**config.mk**
```make
export PLATFORM = asap7
export DESIGN_NAME = sat_counter
export DESIGN_NICKNAME = d
export VERILOG_FILES = /design/src/rtl/store_checker_sat_counter.sv
export SDC_FILE = /design/constraint.sdc
export NUM_CORES = 1
export LEC_CHECK = 0
export BUFFER_PORTS_ARGS = -buffer_cell BUFx3_ASAP7_75t_R
export CORE_AREA = 1 1 5.1 5.3
export CORNER = BC
export CTS_CLUSTER_DIAMETER = 40
export DETAILED_ROUTE_END_ITERATION = 6
export DIE_AREA = 0 0 6.1 6.3
export GPL_ROUTABILITY_DRIVEN = 0
export PLACE_DENSITY_LB_ADDON = 0.2
export SYNTH_ARGS = -nofsm -noshare
export SYNTH_HDL_FRONTEND = slang
export SYNTH_SLANG_ARGS = --single-unit
```
**constraint.sdc**
```tcl
# times in ps, capacitances in fF
create_clock -name clk -period 455 [get_ports clk]
set_input_delay 45.5 -clock clk [delete_from_list [all_inputs] [get_ports clk]]
set_output_delay 45.5 -clock clk [all_outputs]
set_load 1 [all_outputs]
```
**src/rtl/store_checker_sat_counter.sv**
```systemverilog
// Saturating up-counter with synchronous clear and asynchronous active-low reset.
module sat_counter #(
  parameter int W = 8
) (
  input  logic         clk,
  input  logic         reset,
  input  logic         clr,
  input  logic         inc,
  output logic [W-1:0] count
);

  logic [W-1:0] count_q;
  logic [W-1:0] count_d;

  always_comb begin
    count_d = count_q;
    if (clr) begin
      count_d = '0;
    end else if (inc && (count_q != '1)) begin
      count_d = count_q + 1'b1;
    end
  end

  always_ff @(posedge clk or negedge reset) begin
    if (!reset) begin
      count_q <= '0;
    end else begin
      count_q <= count_d;
    end
  end

  assign count = count_q;

endmodule

```
==> metrics, run 1 <==
Unique masters post-synth 22; slack of the critical path 290 ps; Flop pwr share 42.4%; Final Power 0.0408 mW; Cell Area, Synth 6.68 um2; leading area contributor after synthesis DFFASRHQNx1; Area contributors post-synth DFFASRHQNx1 45%, AOI211x1 7.9%, INVx1 7.2%; outcome finished, final reports clean; Post-DP Area 8.73 um2; Starting Density 40.7%; final hold slack 10.7 ps; largest family of logic cells by synthesized area simple AND/OR/NAND/NOR gates; Highest Clock Rate 6080 MHz; Die X-Extent 6.10 um; Antenna Nets Post-Route 0; Psw 0.0135 mW; PwrDens 4550 nW/um2; post-synthesis cell count 47; Clock Power Share 44.0%; gr busiest metal M2; I/O pin cnt 12; Final #Nets 73; Clk pin slew, worst setup/hold paths 11 ps; number of I/O port buffers 11; WL/cell 1.24 um; WL final 120 um; post-layout instance area 8.95 um2; Slew Limit Fails 0; Fin Clk Skew 1.19 ps; Max FO, Critical Path 6; DP HPWL 99.5 um; antenna cells 0; Seq cells post-synth 8; simple-gate share of the synthesized area 21.2%; Combinational Power Share 13.6%; Max-Cap Viols 0; Yosys top cell area share 45.4%; hold crit path type in -> async; post-synthesis compound-gate area fraction 20.7%; Clk Latency, worst-skew pair 28 ps; vias in the first global route 481; Longest Clk Path Bufs 2; Pre-antenna DRT Iters 3; drt drc 0; M4 usage in global routing 2.41%; first-pass GRT wire length 206 um; Worst-Margin Slew 54.4 ps; part of the cycle the worst path needs 36.2%; Adder-Cell Fraction of Synth Area 0%; core area 16.4 um2; Hold Buf Count CTS 0; crit end category primary output; Final Hold Vio Count 0; fraction of layout cells with a size suffix above 1 34.3%; Int Power 0.0272 mW; via/cell ratio 4.89; worst path required time 410 ps; CTS tree built; DRT iter0 DRCs 11; xor and xnor fraction of the mapped netlist area 2.62%; dpl ws 294 ps; CTS Sinks 8; cts bufs inserted 3; RSZ-0062 raised after global routing false; num rows 15; Overflow after GRT 0; Sw Ratio 33.2%; Max transition margin 83.0%; Leak 3.83 nW; setup TNS 0 ps; kind of critical path reg -> out; Syn Area/Cell 0.142 um2; root buf cell BUFx2; # setup viols final 0; final critical-path required period 165 ps; GRT Total Usage 4.53%; M3 global-route usage 8.22%; Ys Warns 1; htree depth 1; Area Growth Syn to Fin 34.1%; sequential fraction of the synthesis area 45.4%; M2 usage 8.65%; VDD IR max 1.33 mV; Die ar. 38.4 um2; max reg flops 8; largest net degree at the start of global routing 9; Die Span Y 6.30 um; setup bufs post-CTS 0; Post-CTS Resized 0; CP Data Arrival Time 119 ps; Startpoint Class flip-flop; routed vias 474
routing by layer:
layer | routed length (um) | vias to the layer above
M1 | - | 186
M2 | 42 | 250
M3 | 59 | 27
M4 | 10 | 11
M5 | 7 | 0
M6 | 0 | 0
M7 | 0 | -
cells in the mapped netlist:
cell type / number
INVx1: 11
DFFASRHQNx1: 8
AOI211x1: 3
OA211x2: 3
OR3x1: 3
AO21x1: 2
NOR2x1: 2
AND2x2: 1
AND3x1: 1
AND4x2: 1
AOI21x1: 1
BUFx3: 1
INVx2: 1
NAND2x1: 1
NOR3x2: 1
OA21x2: 1
OAI21x1: 1
OR2x2: 1
OR4x1: 1
OR5x1: 1
TIEHIx1: 1
XNOR2x1: 1
per-stage QoR:
step | std cells | util [%]
after floorplan | 54 | -
after global placement | 94 | 53.2
after detailed placement | 94 | 53.2
after CTS | 97 | 54.6
after global routing | 97 | 54.6
final | 97 | 54.6
critical path, stage by stage, from the launching register on:
cell and delay [ps]:
DFFASRHQNx1 63, INVx1 13, BUFx3 14
final timing paths:
kind / from / end / slack, ps / depth (start not counted)
setup / recovery: count[0] / count[0] / 290 / 2
hold / removal: reset / count[6] / 11 / 1
setup reg to reg: count[6] / count[1] / 292 / 4
hold reg to reg: count[7] / count[7] / 43 / 1
max in group asynchronous: reset / count[3] / 433 / 1
min in group clk: clr / count[7] / 24 / 2
power by group through the flow:
stage | registers [mW] | clock network (mW) | logic [mW]
2_1_floorplan | 0.0169 | 0 | 0.00372
3_3_place_gp | 0.0176 | 0 | 0.00556
3_5_place_dp | 0.0177 | 0 | 0.00559
4_1_cts | 0.0173 | 0.0185 | 0.00560
5_1_grt | 0.0174 | 0.0194 | 0.00590
6_report | 0.0173 | 0.0180 | 0.00553
cell usage in the layout (no fill, tap or decap), drive strengths merged:
cell type,count
AOI21,1
OA21,1
NOR2,2
OAI21,1
OR5,1
AND3,1
AO21,2
DFFASRHQN,8
BUF,14
OR2,1
NAND2,1
AND4,1
AOI211,3
INV,12
TIEHI,8
NOR3,1
OR3,3
XNOR2,1
OA211,3
AND2,1
OR4,1
cell type report:
type | instances | area (um2)
Multi-Input combinational cell | 25 | 2.97
Sequential cell | 8 | 3.03
Inverter | 12 | 0.539
Fill cell | 87 | 7.45
Tap cell | 30 | 0.875
Timing Repair Buffer | 11 | 0.962
Tie cell | 8 | 0.350
Clock buffer | 3 | 0.219
cell families after synthesis:
group / Yosys count
other cells: 1
xor+xnor: 1
compound gates: 11
buf+inv: 13
simple gates: 13
flops: 8
Note: power is estimated with default switching activity, not from simulation.
==> run 2: changes to the inputs <==
==> constraint.sdc (replaced) <==
# times in ps, capacitances in fF
create_clock -name clk -period 161 [get_ports clk]
set_input_delay 16.1 -clock clk [delete_from_list [all_inputs] [get_ports clk]]
set_output_delay 16.1 -clock clk [all_outputs]
set_load 1 [all_outputs]
==> run 2 against run 1 <==
Effect of this change:
- routed wire length is 5.8% higher
- critical path depth grew 2
- clock power grew to 2.8 times the previous value
- clock-buffer cell count is the same
- critical endpoint is now count[3]
==> metrics, run 2 (synthesized netlist as in run 1, its figures left out) <==
largest net degree at the start of global routing 9 (unchanged); first-pass GRT wire length 218 um (+5.8%); max reg flops 8 (unchanged); setup TNS 0 ps (unchanged); Leak 4.83 nW (+26%); PwrDens 12200 nW/um2 (+170%); Highest Clock Rate 6460 MHz; Startpoint Class flip-flop; fraction of layout cells with a size suffix above 1 42.1% (+7.8 points); GRT Total Usage 4.61% (+0.077 points); Antenna Nets Post-Route 0 (unchanged); VDD IR max 3.18 mV (+140%); Buf/Inv on CP 0 (-2); Starting Density 40.7% (unchanged); I/O pin cnt 12 (unchanged); Die X-Extent 6.10 um (unchanged); htree depth 1 (unchanged); via/cell ratio 4.95 (+1.4%); Area Growth Syn to Fin 45.2%; part of the cycle the worst path needs 96.1%; DP HPWL 103 um (+3.8%); crit end category flip-flop; Max transition margin 85.3% (+2.3 points); WL final 127 um (+5.8%); antenna cells 0 (unchanged); setup bufs post-CTS 0 (unchanged); RSZ-0062 raised after global routing false; worst path required time 176 ps (-233 ps); core area 16.4 um2 (unchanged); Clk pin slew, worst setup/hold paths 12 ps (about the same); Slowest cell on crit path DFFASRHQNx1; number of I/O port buffers 11 (unchanged); Worst path max stage delay 59 ps (-4 ps); Worst-Margin Slew 47.1 ps (-7.24 ps); # setup viols final 0 (unchanged); routed vias 525 (+11%); Slew Limit Fails 0 (unchanged); Overflow after GRT 0 (unchanged); Post-DP Area 9.26 um2 (+6.0%); CP top delay family simple AND/OR/NAND/NOR gates; Final #Nets 82 (+12%); Crit path depth 4 (+2); cts bufs inserted 3 (unchanged); vias in the first global route 538 (+12%); root buf cell BUFx2; CP Data Arrival Time 170 ps (+51 ps); Die ar. 38.4 um2 (unchanged); Max-Cap Viols 0 (unchanged); Longest Clk Path Bufs 2 (unchanged); slack of the critical path 6.31 ps (-284 ps); dpl ws 7.44 ps (-287 ps); Max FO, Critical Path 5 (-1); CTS tree built; most common cell after layout, fill and taps aside BUFx3; post-layout instance area 9.70 um2 (+8.3%); drt drc 0 (unchanged); Pre-antenna DRT Iters 2 (-1); Post-CTS Resized 0 (unchanged); Clk Latency, worst-skew pair 28 ps (about the same); Worst Reg-to-Reg Cells 4 (unchanged); Fin Clk Skew 1.55 ps (+0.359 ps); most frequent cells in the layout 17 x BUFx3, 11 x INVx1, 8 x DFFASRHQNx1, 8 x TIEHIx1, 6 x BUFx2; final critical-path required period 155 ps; outcome finished, final reports clean; Final Power 0.118 mW (+190%); DRT iter0 DRCs 5 (-6); kind of critical path reg -> reg; num rows 15 (unchanged); Die Span Y 6.30 um (unchanged); WL/cell 1.20 um (-3.2%); Final Hold Vio Count 0 (unchanged); worst-path cell chain NOR3x2, NAND2x1, OR2x2, OA211x2; CTS Sinks 8 (unchanged); hold crit path type in -> async
[run 2: cell count changes in the layout (fill, tap and decap cells not counted), sizes merged]
cell and delta:
BUF +9
[run 2: power breakdown]
part | switching, mW | internal [mW] | leakage (nW)
Combinational | 0.00984 | 0.00891 | 3.89
Sequential | 0.00328 | 0.0451 | 0.812
Clock | 0.0259 | 0.0250 | 0.130
Total | 0.0390 | 0.0790 | 4.83
[run 2: layout make-up]
type	count	area [um2]
Clock buffer	3	0.219
Fill cell	85	6.71
Inverter	12	0.539
Multi-Input combinational cell	25	2.97
Sequential cell	8	3.03
Tap cell	30	0.875
Tie cell	8	0.350
Timing Repair Buffer	20	1.71
[run 2: final timing paths]
| kind | from | slack [ps] | endpoint |
|---|---|---|---|
| min | reset | 7 | count[7] |
| max | count[0] | 6 | count[3] |
| min reg2reg | count[7] | 52 | count[7] |
| max in group asynchronous | reset | 142 | count[2] |
| min in group clk | clr | 7 | count[7] |
| max reg2reg | count[0] | 6 | count[3] |
[run 2: what timing repair did]
action	CTS	global route
endpoints found under the hold margin	11	0
hold buffers	3	0
endpoints found under the setup margin	0	0
[run 2: stage by stage]
stage / hold slack, ps / instances / utilization [%]
3_3_place_gp: 18.8 / 100 / 56.4
2_1_floorplan: -0.803 / 54 / -
5_1_grt: 8.11 / 106 / 59.1
6_report: 6.76 / 106 / 59.1
4_1_cts: 6.82 / 106 / 59.1
3_5_place_dp: 18.5 / 100 / 56.4
[run 2: worst reg2reg max path, stage by stage, from the launching register on]
cell and delay (ps):
DFFASRHQNx1 59, NOR3x2 22, NAND2x1 22, OR2x2 20, OA211x2 19
[run 2: per-layer routing]
| layer | vias to the layer above | global-route usage, % | part of all wire [%] | routed length, um |
|---|---|---|---|---|
| M1 | 204 | - | - | - |
| M4 | 10 | 2.06 | 10 | 13 |
| M5 | 0 | 3.26 | 5.5 | 7 |
| M7 | - | 0 | 0 | 0 |
| M6 | 0 | 0 | 0 | 0 |
| M2 | 272 | 9.17 | 35 | 45 |
| M3 | 39 | 8.38 | 47 | 60 |
==> run 3: changes to the inputs <==
--- a/config.mk
+++ b/config.mk
@@ -16,3 +16,4 @@
 export SYNTH_ARGS = -nofsm -noshare
 export SYNTH_HDL_FRONTEND = slang
 export SYNTH_SLANG_ARGS = --single-unit
+export TNS_END_PERCENT = 100
==> constraint.sdc (replaced) <==
# times in ps, capacitances in fF
create_clock -name clk -period 200 [get_ports clk]
set_input_delay 20 -clock clk [delete_from_list [all_inputs] [get_ports clk]]
set_output_delay 20 -clock clk [all_outputs]
set_load 1 [all_outputs]
==> run 3 against run 2 <==
Effect of this change:
- global-route usage fell by 0.33 points
- register-to-register slack improved by 30 ps
- sequential power fell by 19%
- clock power fell by 22%
- cell area fell by 5.4%
- maximum frequency fell by 5.5%
- largest cell class unchanged
- routed wire length fell by 5.5%
- total power fell by 21%
- critical endpoint is now count[1]
- critical path type unchanged
==> metrics, run 3 (synthesized netlist as in run 1, its figures left out) <==
Max-Cap Viols 0 (unchanged); DP HPWL 93.6 um (-9.4%); kind of critical path reg -> reg; drt drc 0 (unchanged); Longest Clk Path Bufs 2 (unchanged); length of routed M3 wiring 56 um (-6.7%); Clk Latency, worst-skew pair 27 ps (about the same); hold crit path type in -> reg; core area 16.4 um2 (unchanged); WL M2 44 um (-2.2%); DRT iter0 DRCs 2 (-3); Worst-Margin Slew 55.9 ps (+8.75 ps); Starting Density 40.7% (unchanged); slack of the critical path 36.3 ps (+30.0 ps); max reg flops 8 (unchanged); fraction of layout cells with a size suffix above 1 37.1% (-5.0 points); setup bufs post-CTS 0 (unchanged); I/O pin cnt 12 (unchanged); Highest Clock Rate 6110 MHz (-5.5%); Overflow after GRT 0 (unchanged); final critical-path required period 164 ps (+9.00 ps); Sw Ratio 32.5% (-0.59 points); root buf cell BUFx2; Fin Clk Skew 1.48 ps (-0.0729 ps); CTS Sinks 8 (unchanged); hold wc startpoint clr; Max FO, Critical Path 5 (unchanged); CTS tree built; Flop pwr share 42.3% (+1.3 points); Int Power 0.0629 mW (-20%); Psw 0.0302 mW (-23%); Final #Nets 76 (-7.3%); Die ar. 38.4 um2 (unchanged); outcome finished, final reports clean; Worst Hold Depth 3; num rows 15 (unchanged); Crit Reg-Reg Startpoint count[6]; Post-DP Area 8.73 um2 (-5.7%); largest net degree at the start of global routing 9 (unchanged); R2R Setup Slk 36 ps (+30 ps); Startpoint Class flip-flop; GRT Total Usage 4.28% (-0.33 points); htree depth 1 (unchanged); crit end category flip-flop; Worst R2R End count[1]; # setup viols final 0 (unchanged); vias in the first global route 478 (-11%); dpl ws 39.4 ps (+31.9 ps); Die Span Y 6.30 um (unchanged); Area Growth Syn to Fin 37.3%; most frequent cells in the layout 11 x INVx1, 11 x BUFx3, 8 x DFFASRHQNx1, 8 x TIEHIx1, 6 x BUFx2; RSZ-0062 raised after global routing false; WL final 120 um (-5.5%); PwrDens 10200 nW/um2 (-17%); Clock Power Share 42.8% (-0.3 points); Pre-antenna DRT Iters 3 (+1); number of I/O port buffers 11 (unchanged); Max transition margin 82.5% (-2.7 points); WL/cell 1.20 um (+0.16%); Antenna Nets Post-Route 0 (unchanged); via/cell ratio 4.97 (+0.35%); CP Data Arrival Time 177 ps (+8 ps); Slew Limit Fails 0 (unchanged); Hold Path End count[7]; Fill cells 95 (+12%); antenna cells 0 (unchanged); Clk pin slew, worst setup/hold paths 11 ps (about the same); first-pass GRT wire length 193 um (-11%); Final Power 0.0931 mW (-21%); Final Hold Vio Count 0 (unchanged); part of the cycle the worst path needs 81.8% (-14 points); setup TNS 0 ps (unchanged); Worst Reg-to-Reg Cells 4 (unchanged); Combinational Power Share 14.9% (-1.0 points); M4 Wirelength 11 um (-15%); routed vias 497 (-5.3%); post-layout instance area 9.17 um2 (-5.4%); worst path required time 214 ps (+38 ps); Leak 3.96 nW (-18%); cts bufs inserted 3 (unchanged); Die X-Extent 6.10 um (unchanged); VDD IR max 2.35 mV (-26%); final core occ 55.9% (-3.2 points)
run 3: cell count changes in the layout (fill, tap and decap cells not counted):
cell / previous run / this run
BUFx3: 17 / 11
run 3: worst max-delay path: stages (launching register included):
cell	delay [ps]
DFFASRHQNx1	54
OR5x1	42
OA211x2	25
OR3x1	23
INVx2	6
run 3: per-stage QoR:
step | cells | hold slack, ps
final | 100 | 10.9
after global routing | 100 | 10.4
after CTS | 100 | 10.5
after detailed placement | 94 | 22.1
after global placement | 94 | 22.4
after floorplan | 54 | 3.10
run 3: area by class of cell:
class,count,area [um2],share of cell area (%)
sequential,8,3.03,33.1
tap,30,0.875,9.54
clock buffer,3,0.219,2.38
multi-input combinational,25,2.97,32.4
inverter,12,0.539,5.88
timing repair buffer,14,1.18,12.9
tie,8,0.350,3.82
run 3: worst max path at each step:
stage	startpoint	end	slack, ps
6_report	count[6]	count[1]	36
5_1_grt	count[6]	count[1]	33
4_1_cts	count[6]	count[1]	37
3_5_place_dp	count[6]	count[1]	39
3_3_place_gp	count[6]	count[1]	39
2_1_floorplan	count[6]	count[1]	45
run 3: power groups by stage:
stage | sequential, mW | combinational, mW | clock (mW)
after detailed placement | 0.0401 | 0.0127 | 0
after floorplan | 0.0385 | 0.00846 | 0
after CTS | 0.0394 | 0.0140 | 0.0406
after global routing | 0.0395 | 0.0147 | 0.0427
final | 0.0394 | 0.0139 | 0.0399
after global placement | 0.0401 | 0.0127 | 0
run 3: metal layers:
metal	part of all wire (%)	track usage [%]
M7	0	0
M6	0	0
M5	6.7	3.05
M4	9.2	2.75
M3	47	7.16
M2	37	8.52
run 3: what timing repair did:
item | CTS | global route
resized for setup | 0 | 0
setup endpoints to repair | 0 | 0
hold buffers | 3 | 0
endpoints found under the hold margin | 9 | 0
